<file path="config.mk">
export PLATFORM = ihp-sg13g2
export DESIGN_NAME = tdm_demux8
export DESIGN_NICKNAME = d
export VERILOG_FILES = /design/src/rtl/tdm_demux8.sv
export SDC_FILE = /design/constraint.sdc
export NUM_CORES = 1
export LEC_CHECK = 0
export BUFFER_PORTS_ARGS = -buffer_cell sg13g2_buf_4
export CORE_AREA = 17 17 80 83
export DETAILED_ROUTE_END_ITERATION = 16
export DIE_AREA = 0 0 97 100
export PLACE_DENSITY = 0.74
export SLEW_MARGIN = 10
export SYNTH_ARGS = -nofsm -noshare
export SYNTH_HDL_FRONTEND = slang
export SYNTH_SLANG_ARGS = --single-unit
</file>
<file path="constraint.sdc">
create_clock -name clk -period 1.2 [get_ports clk]
set_clock_uncertainty 0.1 [all_clocks]
set_input_delay 0.24 -clock clk [delete_from_list [all_inputs] [get_ports clk]]
set_output_delay 0.24 -clock clk [all_outputs]
set_load 0.01 [all_outputs]
</file>
<file path="src/rtl/tdm_demux8.sv">
// -----------------------------------------------------------------------------
// tdm_demux8
//   Receive-side time-division demultiplexer for the gate-test serial link.
//   Samples arrive one channel at a time. Channel 0 is marked by in_sync.
//   Samples are gathered in a shadow register. Once the last channel arrives,
//   the whole frame is published on out_bus together with a one-cycle
//   out_valid pulse. Framing errors raise a one-cycle sync_err pulse.
//
// Parameters
//   CHANNELS  samples per frame (2..16)
//   WIDTH     bits per sample
//
// Ports
//   clk        in   sole clock, rising edge
//   rst_n      in   asynchronous active-low reset
//   in_data    in   [WIDTH]            sample, qualified by in_valid
//   in_valid   in   sample present this cycle
//   in_sync    in   sample is channel 0 (frame start)
//   out_bus    out  [CHANNELS*WIDTH]   last complete frame, channel k at k*WIDTH
//   out_valid  out  one-cycle pulse when out_bus shows a new frame
//   chan       out  [clog2(CHANNELS)]  channel index of the next accepted sample
//   sync_err   out  one-cycle pulse on a framing error
// -----------------------------------------------------------------------------
module tdm_demux8 #(
    parameter  int CHANNELS = 8,
    parameter  int WIDTH    = 1,
    localparam int CW       = $clog2(CHANNELS)
) (
    input  logic                         clk,
    input  logic                         rst_n,
    input  logic [WIDTH-1:0]             in_data,
    input  logic                         in_valid,
    input  logic                         in_sync,
    output logic [CHANNELS*WIDTH-1:0]    out_bus,
    output logic                         out_valid,
    output logic [CW-1:0]                chan,
    output logic                         sync_err
);

    localparam logic [CW-1:0] LAST_CHAN = CW'(CHANNELS - 1);

    typedef enum logic {
        IDLE = 1'b0,
        RECV = 1'b1
    } state_t;

    state_t                          state_q;
    logic [CW-1:0]                   chan_q;
    // The last channel is never held in the shadow. It is merged straight
    // from in_data into the frame at the moment of completion.
    logic [(CHANNELS-1)*WIDTH-1:0]   shadow_q;
    logic [CHANNELS*WIDTH-1:0]       out_bus_q;
    logic                            out_valid_q;
    logic                            sync_err_q;

    // Complete frame as it would look if the current sample closes it.
    logic [CHANNELS*WIDTH-1:0]       frame_d;
    assign frame_d = {in_data, shadow_q};

    always_ff @(posedge clk or negedge rst_n) begin
        if (!rst_n) begin
            state_q     <= IDLE;
            chan_q      <= '0;
            shadow_q    <= '0;
            out_bus_q   <= '0;
            out_valid_q <= 1'b0;
            sync_err_q  <= 1'b0;
        end else begin
            // Both flags are pulses. By default they drop every cycle.
            out_valid_q <= 1'b0;
            sync_err_q  <= 1'b0;

            if (in_valid) begin
                case (state_q)
                    IDLE: begin
                        // Unsynced samples are discarded silently until
                        // the first frame start is seen.
                        if (in_sync) begin
                            shadow_q[WIDTH-1:0] <= in_data;
                            chan_q              <= CW'(1);
                            state_q             <= RECV;
                        end
                    end

                    RECV: begin
                        if (in_sync) begin
                            // A sync at chan 0 is the expected start. Anywhere
                            // else, the partial frame is dropped and a new
                            // frame starts with this sample.
                            if (chan_q != '0) begin
                                sync_err_q <= 1'b1;
                            end
                            shadow_q[WIDTH-1:0] <= in_data;
                            chan_q              <= CW'(1);
                        end else if (chan_q == '0) begin
                            // A frame start was expected but not marked.
                            // Fall back and hunt for sync.
                            sync_err_q <= 1'b1;
                            state_q    <= IDLE;
                        end else if (chan_q == LAST_CHAN) begin
                            out_bus_q   <= frame_d;
                            out_valid_q <= 1'b1;
                            chan_q      <= '0;
                        end else begin
                            shadow_q[chan_q*WIDTH +: WIDTH] <= in_data;
                            chan_q                          <= chan_q + CW'(1);
                        end
                    end

                    default: begin
                        state_q <= IDLE;
                        chan_q  <= '0;
                    end
                endcase
            end
        end
    end

    assign out_bus   = out_bus_q;
    assign out_valid = out_valid_q;
    assign chan      = chan_q;
    assign sync_err  = sync_err_q;

endmodule

</file>
==> impl_metrics.py, run 1 <==
metrics = {
    "status": {
        "status": "complete, no violations",
    },
    "floorplanning": {
        "core_area_sq_um": 3770,
        "die_area_sq_um": 9700,
        "die_h_um": 100,
        "start_util": 0.432,
        "pin_count": 18,
        "rows": 16,
        "nWellTaps": 0,
        "fp.dieW_um": 97,
    },
    "layout": {
        "drive_gt1_frac": 0.248,
        "area_delta_synth_final_pct": 21.6,
        "nets": 105,
        "diodes": 0,
        "fillCellCount": 201,
    },
    "clock_network": {
        "clk_path_buf_depth": 2,
        "path_clk_slew_ns": 0.06,
        "htreeDepth": 2,
        "ctsHoldBuffers": 0,
        "cts_root_buf": "buf_2",
        "post-cts-setup-buffers": 0,
        "clk_latency_ns": 0.19,
        "clkSinkCount": 21,
        "cts_tree": "built",
        "numCtsBuffers": 5,
    },
    "placement": {
        "pre_cts_slack_ns": 0.00302,
        "dp_hpwl_mm": 1.89,
        "place.gp.congestion": 0.471,
        "io_buffers": 17,
    },
    "global_route": {
        "antenna_found_initial": 0,
        "grt-ovfl-total": 0,
        "grt_max_degree": 9,
        "grt_pass1_wl_mm": 3.96,
        "grtUsageTotal": 0.0396,
        "grt_pass1_vias": 627,
    },
    "pwr": {
        "p_sw_frac": 0.188,
        "internal-power_mw": 1.36,
        "power_frac_clock": 0.139,
        "powerDensity_nw_per_um2": 843,
        "p_switching_mw": 0.315,
        "p_comb_frac": 0.161,
        "cellLeakagePower_nw": 125,
        "power_mw": 1.67,
        "ir_drop_v": 0.00423,
        "sequentialPowerShare": 0.701,
    },
    "critical_path": {
        "worstReg2RegStart": "state_q",
        "r2r_end": "shadow_q[4]",
        "ff2ff_path_depth": 4,
        "path_class": "flip-flop to flip-flop",
        "startpoint_type": "flip-flop",
        "rrSetupSlack_ns": 0.07,
        "path_max_fanout": 7,
        "cp.required_ns": 1.18,
        "end_kind": "flip-flop",
        "cpMaxStageDelayCell": "dfrbpq_1",
        "max_stage_delay_ns": 0.25,
        "path_cells": "nand3b_1 -> buf_1 -> nor4_1 -> mux2_1",
        "critPathArrivalTime_ns": 1.10,
    },
    "synth": {
        "synth_seq_cells": 21,
        "synth_area_sq_um": 1630,
        "synthTopCellsByArea": "dfrbpq_1 63%, mux2_1 17%, nor3_1 3.3%",
        "ys_seq_area_frac": 0.631,
        "synthFlopType": "dfrbpq_1",
        "yosysWarnings": 1,
        "avgSynthCellArea_sq_um": 23.3,
        "synth_top_area_cell": "dfrbpq_1",
        "yosys-top-cells-count": "21 x dfrbpq_1, 15 x mux2_1, 6 x nor3_1, 4 x nand2_1, 4 x o21ai_1",
        "synthCells": 70,
        "synth.most_common_cell": "dfrbpq_1",
        "ys_types": 20,
        "synth_top_area_share": 0.631,
        "syn_nets": 75,
    },
    "routing": {
        "drc": 0,
        "ant_nets": 0,
        "wl_per_cell_um": 23.2,
        "vias": 576,
        "routed_wl_mm": 2.34,
        "drt-initial-drc-count": 88,
        "post_drt_via_cell_ratio": 5.70,
        "firstDrtPassIters": 4,
    },
    "sta": {
        "max-slew-margin-rel": 0.911,
        "period_minus_slack_ns": 1.13,
        "fin_crit_sh": 0.938,
        "rsz0062_at_grt": "true",
        "drv_fanout": 0,
        "setup_viol": 0,
        "tightest_slew_ns": 0.224,
        "hold_ws_ns": 0.130,
        "fin_ws_ns": 0.0748,
        "slew_violations": 0,
        "finalHoldViolCount": 0,
        "timing.fmax_mhz": 889,
    },
    "flow_run": {
        "cap_viol_max_count": 0,
    },
    "worst_hold_path": {
        "holdCritPathClass": "input port to async pin",
    },
}
==> per-layer routing <==
layer | global-route usage | vias up | wire length (um)
Metal2 | 0.104 | 247 | 1270
Metal4 | 0 | 0 | 42
Metal5 | 0 | - | 0
Metal3 | 0.0608 | 7 | 1030
Metal1 | - | 322 | -
==> cell families after synthesis <==
| logic type | count (synthesis) | share of synthesized area |
|---|---|---|
| flip-flops | 21 | 0.631 |
| buffers and inverters | 5 | 0.0334 |
| AO/OA/AOI/OAI | 6 | 0.0334 |
| XOR/XNOR | 1 | 0.00891 |
| multiplexers | 15 | 0.167 |
| AND/OR/NAND/NOR | 22 | 0.126 |
==> placed cells by master (no fill, tap or decap), drive strengths merged <==
| cell | instances |
|---|---|
| buf | 30 |
| dfrbpq | 21 |
| mux2 | 15 |
| nor3 | 7 |
| inv | 6 |
| nand2 | 4 |
| o21ai | 4 |
| nand2b | 3 |
| a21oi | 2 |
| nand3b | 1 |
| xnor2 | 1 |
| nor2 | 1 |
| nor4 | 1 |
| and2 | 1 |
| nor2b | 1 |
| or2 | 1 |
| nand4 | 1 |
| nand3 | 1 |
==> metrics by stage <==
step / instances / setup TNS, ns / util / cell area (sq um)
2_1_floorplan: 70 / 0 / - / 1630
3_3_place_gp: 93 / 0 / 0.507 / 1910
3_5_place_dp: 93 / 0 / 0.507 / 1910
4_1_cts: 101 / 0 / 0.523 / 1970
5_1_grt: 101 / -0.0275 / 0.525 / 1980
6_report: 101 / 0 / 0.525 / 1980
==> final cells by class <==
class                      instances  area (sq um)  share of cell area
clock buffer                       5          45.4              0.0229
inverter                           3          16.3             0.00824
multi-input combinational         44           553               0.279
sequential                        21          1030               0.519
clock inverter                     3          16.3             0.00824
timing repair buffer              25           321               0.162
==> worst max-delay path by stage <==
stage	end	cells past startpoint	slack, ns	startpoint
after CTS	shadow_q[3]	4	0.07	state_q
after global routing	shadow_q[5]	4	-0.01	state_q
after global placement	shadow_q[4]	5	0.03	in_sync
final	shadow_q[4]	4	0.07	state_q
after detailed placement	shadow_q[3]	5	0.003	in_sync
after floorplan	out_bus[0]	5	0.19	in_sync
==> power groups by stage <==
stage	sequential, mW	combinational, mW	clock, mW
2_1_floorplan	1.20	0.134	0
3_3_place_gp	1.19	0.258	0
3_5_place_dp	1.19	0.268	0
4_1_cts	1.17	0.270	0.243
5_1_grt	1.18	0.298	0.279
6_report	1.17	0.268	0.232
==> state kept, by name, summed over array words and instances, names as in the netlist <==
name       flops
out_bus        8
shadow_q       7
chan           3
out_valid      1
state_q        1
sync_err       1
==> critical path, delay by kind of cell, from the launching register on <==
kind | cells | cell delay [ns]
buffers and inverters | 1 | 0.16
DFF | 1 | 0.25
muxes | 1 | 0.20
and+or+nand+nor | 2 | 0.31
==> what timing repair did <==
action                                 in CTS  in global routing
setup endpoints to repair                   0                  3
resized for setup                           0                  1
endpoints found under the hold margin       0                  0
(Power assumes the default switching activity.)
==> inputs of run 2 (changes only) <==
--- a/config.mk
+++ b/config.mk
@@ -6,10 +6,13 @@
 export NUM_CORES = 1
 export LEC_CHECK = 0
 export BUFFER_PORTS_ARGS = -buffer_cell sg13g2_buf_4
-export CORE_AREA = 17 17 80 83
+export CELL_PAD_IN_SITES_DETAIL_PLACEMENT = 1
+export CELL_PAD_IN_SITES_GLOBAL_PLACEMENT = 2
+export CORE_AREA = 17 17 84 87
 export DETAILED_ROUTE_END_ITERATION = 16
-export DIE_AREA = 0 0 97 100
-export PLACE_DENSITY = 0.74
+export DIE_AREA = 0 0 101 104
+export PLACE_DENSITY = 0.87
+export SETUP_SLACK_MARGIN = 0.1
 export SLEW_MARGIN = 10
 export SYNTH_ARGS = -nofsm -noshare
 export SYNTH_HDL_FRONTEND = slang
==> run 2 against run 1 <==
Register-to-register slack improved by 0.09 ns. Sequential cell count is the same. Final cell count grew 0.99%. Worst hold slack improved by 0.015 ns. Critical path depth is the same. Die area grew 8.3%. Sequential power hardly changed. Sequential share of layout area decreased by 0.24 points.
==> impl_metrics.py, run 2 (synthesized netlist as in run 1, its figures left out) <==
metrics = {
    "pwr": {
        "sequentialPowerShare": 0.682,
        "power_frac_clock": 0.143,
        "powerDensity_nw_per_um2": 857,
        "ir_drop_v": 0.00353,
        "p_switching_mw": 0.341,
        "p_sw_frac": 0.200,
        "power_mw": 1.71,
        "internal-power_mw": 1.37,
        "p_comb_frac": 0.174,
        "cellLeakagePower_nw": 164,
    },
    "clock_network": {
        "path_clk_slew_ns": 0.06,
        "ctsHoldBuffers": 0,
        "htreeDepth": 2,
        "cts_root_buf": "buf_2",
        "clkSinkCount": 21,
        "clk_latency_ns": 0.20,
        "cts_tree": "built",
        "numCtsBuffers": 5,
        "clk_path_buf_depth": 2,
    },
    "floorplanning": {
        "fp.dieW_um": 101,
        "core_area_sq_um": 4540,
        "die_h_um": 104,
        "die_area_sq_um": 10500,
        "rows": 18,
        "start_util": 0.359,
        "pin_count": 18,
        "nWellTaps": 0,
    },
    "critical_path": {
        "critPathArrivalTime_ns": 1.03,
        "cpMaxStageDelayCell": "dfrbpq_1",
        "path_cells": "nand3b_1 -> buf_2 -> nor3_1 -> mux2_1",
        "path_class": "flip-flop to flip-flop",
        "end_kind": "flip-flop",
        "startpoint_type": "flip-flop",
        "path_max_fanout": 7,
        "max_stage_delay_ns": 0.20,
        "cp.required_ns": 1.20,
    },
    "layout": {
        "diodes": 0,
        "final_cells": 102,
        "final_cell_mix": "21 x dfrbpq_1, 17 x buf_4, 15 x mux2_1",
        "final_cell_area_sq_um": 1990,
        "postLayoutCoreUtil": 0.438,
        "seq_area_sq_um": 1030,
        "drive_gt1_frac": 0.284,
        "fillCellCount": 291,
        "multiInputGateArea_sq_um": 546,
        "layout_commonest_cell": "dfrbpq_1",
        "largest_reg_flops": 8,
        "nets": 106,
        "area_delta_synth_final_pct": 22.2,
    },
    "routing": {
        "drt-initial-drc-count": 60,
        "routed_wl_mm": 2.85,
        "firstDrtPassIters": 4,
        "drc": 0,
        "post_drt_via_cell_ratio": 5.98,
        "ant_nets": 0,
        "vias": 610,
        "wl_per_cell_um": 28.0,
    },
    "sta": {
        "period_minus_slack_ns": 1.04,
        "max-slew-margin-rel": 0.921,
        "hold_ws_ns": 0.145,
        "tightest_slew_ns": 0.197,
        "slew_violations": 0,
        "rsz0062_at_grt": "true",
        "finalHoldViolCount": 0,
        "fin_ws_ns": 0.165,
        "drv_fanout": 0,
        "timing.fmax_mhz": 966,
        "fin_crit_sh": 0.863,
        "setup_tns_ns": 0,
        "setup_viol": 0,
    },
    "placement": {
        "place.gp.congestion": 0.490,
        "placed_cells": 94,
        "placed_cell_area_sq_um": 1920,
        "io_buffers": 17,
        "dp_hpwl_mm": 2.19,
        "pre_cts_slack_ns": 0.0282,
    },
    "worst_hold_path": {
        "holdCritPathClass": "input port to async pin",
    },
    "global_route": {
        "grt_pass1_vias": 665,
        "grt-ovfl-total": 0,
        "grtUsageTotal": 0.0422,
        "antenna_found_initial": 0,
        "grt_pass1_wl_mm": 4.44,
        "grt_max_degree": 9,
    },
    "status": {
        "status": "complete, no violations",
    },
    "flow_run": {
        "cap_viol_max_count": 0,
    },
}
run 2: cell count changes in the layout (fill, tap and decap cells not counted):
cell    change
buf_1       -4
buf_2       +5
nor3_2      -1
nor3_1      +1
run 2: layout make-up:
cell class,instances,area share
Sequential cell,21,0.517
Inverter,3,0.00820
Timing Repair Buffer,26,0.170
Clock inverter,3,0.00820
Multi-Input combinational cell,44,0.274
Clock buffer,5,0.0228
run 2: path summary, 6_finish.rpt:
kind / startpoint / endpoint / slack [ns] / depth (start not counted)
setup / recovery: state_q / shadow_q[6] / 0.16 / 4
hold / removal: rst_n / chan[1] / 0.15 / 1
setup reg to reg: state_q / shadow_q[6] / 0.16 / 4
hold reg to reg: shadow_q[2] / shadow_q[2] / 0.22 / 1
max in group asynchronous: rst_n / out_valid / 0.59 / 2
min in group clk: in_valid / sync_err / 0.15 / 3
run 2: metal layers:
metal,wire length (um),up-vias,GRT usage
Metal1,-,322,-
Metal3,1290,2,0.0623
Metal2,1560,286,0.115
Metal4,6,0,0
Metal5,0,-,0
run 2: timing repair:
| action | 4_1_cts | 5_1_grt |
|---|---|---|
| endpoints found under the hold margin | 0 | 0 |
| gates resized for setup | 0 | 3 |
| endpoints found under the setup margin | 0 | 5 |
| setup buffers | 0 | 0 |
run 2: worst max-delay path: cells and delay by family, from the launching register on:
kind | cells | cell delay, ns
and+or+nand+nor | 2 | 0.29
muxes | 1 | 0.19
buffers and inverters | 1 | 0.15
DFF | 1 | 0.20
run 2: power by group through the flow:
stage / Combinational (mW) / Clock, mW / Sequential, mW
after floorplan: 0.134 / 0 / 1.20
after global placement: 0.275 / 0 / 1.18
after detailed placement: 0.292 / 0 / 1.19
after CTS: 0.294 / 0.253 / 1.17
after global routing: 0.326 / 0.282 / 1.17
final: 0.297 / 0.245 / 1.16
==> inputs of run 3 (changes only) <==
==> config.mk (replaced) <==
export PLATFORM = ihp-sg13g2
export DESIGN_NAME = tdm_demux8
export DESIGN_NICKNAME = d
export VERILOG_FILES = /design/src/rtl/tdm_demux8.sv
export SDC_FILE = /design/constraint.sdc
export NUM_CORES = 1
export LEC_CHECK = 0
export ABC_AREA = 1
export BUFFER_PORTS_ARGS = -buffer_cell sg13g2_buf_4
export CORE_AREA = 17 17 80 83
export DETAILED_ROUTE_END_ITERATION = 16
export DIE_AREA = 0 0 97 100
export PLACE_DENSITY = 0.78
export SETUP_SLACK_MARGIN = 0.1
export SLEW_MARGIN = 10
export SYNTH_ARGS = -nofsm -noshare
export SYNTH_HDL_FRONTEND = slang
export SYNTH_SLANG_ARGS = --single-unit
==> run 3 against run 2 <==
Wire length is 1.2% lower. Clock power down 3%. Via count increased by 27%. Largest cell class unchanged.
==> impl_metrics.py, run 3 <==
metrics = {
    "synth": {
        "synth.most_common_cell": "nand2_1",
        "avgSynthCellArea_sq_um": 16.0,
        "yosysWarnings": 1,
        "synth_area_sq_um": 1760,
        "syn_nets": 115,
        "synthTopCellsByArea": "dfrbpq_1 58%, nand2_1 21%, nand3_1 9.8%",
        "synth_top_area_share": 0.583,
        "ys_seq_area_frac": 0.583,
        "ys_types": 15,
        "synthFlopType": "dfrbpq_1",
        "synth_seq_cells": 21,
        "synth_top_area_cell": "dfrbpq_1",
        "synthCells": 110,
        "yosys-top-cells-count": "50 x nand2_1, 21 x dfrbpq_1, 19 x nand3_1, 5 x inv_1, 3 x nor2b_1",
    },
    "clock_network": {
        "cts_root_buf": "buf_2",
        "htreeDepth": 2,
        "cts_tree": "built",
        "clkSinkCount": 21,
        "numCtsBuffers": 5,
        "ctsHoldBuffers": 0,
        "clk_path_buf_depth": 2,
        "post-cts-setup-buffers": 0,
        "clk_latency_ns": 0.19,
        "path_clk_slew_ns": 0.06,
    },
    "floorplanning": {
        "nWellTaps": 0,
        "core_area_sq_um": 3770,
        "start_util": 0.467,
        "die_area_sq_um": 9700,
        "pin_count": 18,
        "die_h_um": 100,
        "rows": 16,
        "fp.dieW_um": 97,
    },
    "sta": {
        "setup_tns_ns": 0,
        "slew_violations": 0,
        "rsz0062_at_grt": "false",
        "period_minus_slack_ns": 0.978,
        "finalHoldViolCount": 0,
        "timing.fmax_mhz": 1020,
        "fin_crit_sh": 0.815,
        "tightest_slew_ns": 0.194,
        "drv_fanout": 0,
        "setup_viol": 0,
        "max-slew-margin-rel": 0.923,
    },
    "placement": {
        "dp_hpwl_mm": 2.21,
        "io_buffers": 17,
        "place.gp.congestion": 0.474,
    },
    "pwr": {
        "p_sw_frac": 0.224,
        "power_mw": 1.75,
        "internal-power_mw": 1.36,
        "p_switching_mw": 0.391,
        "cellLeakagePower_nw": 114,
        "powerDensity_nw_per_um2": 830,
        "power_frac_clock": 0.136,
        "sequentialPowerShare": 0.685,
        "ir_drop_v": 0.00679,
        "p_comb_frac": 0.179,
    },
    "global_route": {
        "grt_max_degree": 9,
        "grt-ovfl-total": 0,
        "antenna_found_initial": 0,
        "grt_pass1_vias": 777,
        "grtUsageTotal": 0.0452,
        "grt_pass1_wl_mm": 4.69,
    },
    "layout": {
        "nets": 145,
        "drive_gt1_frac": 0.220,
        "largest_reg_flops": 8,
        "fillCellCount": 215,
        "postLayoutCoreUtil": 0.558,
        "final_cell_mix": "50 x nand2_1, 19 x nand3_1, 19 x dfrbpq_1",
        "area_delta_synth_final_pct": 19.3,
        "diodes": 0,
        "layout_commonest_cell": "nand2_1",
    },
    "routing": {
        "vias": 773,
        "post_drt_via_cell_ratio": 5.48,
        "firstDrtPassIters": 4,
        "ant_nets": 0,
        "drc": 0,
        "drt-initial-drc-count": 91,
        "wl_per_cell_um": 20.0,
        "wl_metal2_mm": 1.60,
        "routed_wl_mm": 2.82,
        "routed-wl-metal3_mm": 1.18,
        "metal4_length_um": 33,
    },
    "critical_path": {
        "ff2ff_path_depth": 6,
        "path_cells": "inv_2 -> nor3_2 -> nand2_2 -> buf_1 -> nand2_1 -> nand2_1",
        "cp.required_ns": 1.17,
        "worstReg2RegStart": "chan[2]",
        "crit_cells": 6,
        "end_kind": "flip-flop",
        "worst-path-buf-inv": 2,
        "cpMaxStageDelayCell": "dfrbpq_1",
        "cp_common_cell": "nand2_1",
        "startpoint": "chan[2]",
        "path_max_fanout": 8,
        "path_delay_family": "simple AND/OR/NAND/NOR gates",
        "max_stage_delay_ns": 0.24,
        "path_class": "flip-flop to flip-flop",
        "startpoint_type": "flip-flop",
        "critPathArrivalTime_ns": 0.95,
    },
    "flow_run": {
        "cap_viol_max_count": 0,
    },
    "worst_hold_path": {
        "hold_path_depth": 3,
        "holdCritPathClass": "input port to flip-flop",
        "min_from": "in_data",
    },
    "status": {
        "status": "complete, no violations",
    },
}
-- run 3: worst paths after layout --
path	slack, ns	end
worst max-delay path	0.22	out_bus[3]
worst min register to register	0.20	shadow_q[2]
worst min-delay path	0.14	shadow_q[4]
min in group asynchronous	0.15	shadow_q[1]
max in group asynchronous	0.58	out_bus[6]
worst max register to register	0.22	out_bus[3]
-- run 3: through the flow --
stage / hold WS, ns / cell area (sq um) / setup WS, ns / std cells
2_1_floorplan: 0.165 / 1760 / 0.283 / 110
3_3_place_gp: 0.176 / 2040 / 0.150 / 133
3_5_place_dp: 0.179 / 2040 / 0.126 / 133
4_1_cts: 0.129 / 2100 / 0.139 / 141
5_1_grt: 0.124 / 2100 / 0.117 / 141
6_report: 0.138 / 2100 / 0.222 / 141
-- run 3: area by class of cell --
class                           instances  area, sq um  share of cell area
Timing Repair Buffer                   25          308               0.147
Clock inverter                          3         16.3             0.00776
Clock buffer                            5         45.4              0.0216
Multi-Input combinational cell         81          668               0.317
Inverter                                6         34.5              0.0164
Sequential cell                        21         1030               0.491
-- run 3: what timing repair did --
| action | CTS | global route |
|---|---|---|
| hold endpoints to repair | 0 | 0 |
| endpoints found under the setup margin | 0 | 8 |
| resized for setup | 0 | 4 |
-- run 3: power groups by stage --
stage	clock [mW]	sequential [mW]	combinational, mW
2_1_floorplan	0	1.20	0.179
3_3_place_gp	0	1.21	0.300
3_5_place_dp	0	1.21	0.311
4_1_cts	0.249	1.19	0.314
5_1_grt	0.279	1.21	0.350
6_report	0.237	1.20	0.312
-- run 3: cell families after synthesis --
| kind of cell | count (synthesis) | share of synthesized area |
|---|---|---|
| AOI/OAI and AO/OA | 1 | 0.00615 |
| muxes | 1 | 0.0103 |
| DFF | 21 | 0.583 |
| buffers and inverters | 8 | 0.0381 |
| and+or+nand+nor | 79 | 0.362 |
-- run 3: worst min-delay path, stage by stage --
cell     delay, ns
buf_4         0.08
nand3_1       0.04
nand2_1       0.04
-- run 3: routing by layer --
metal | global-route usage | up-vias | part of all wire
Metal5 | 0 | - | 0
Metal4 | 0 | 0 | 0.012
Metal3 | 0.0623 | 8 | 0.42
Metal2 | 0.129 | 333 | 0.57
Metal1 | - | 432 | -
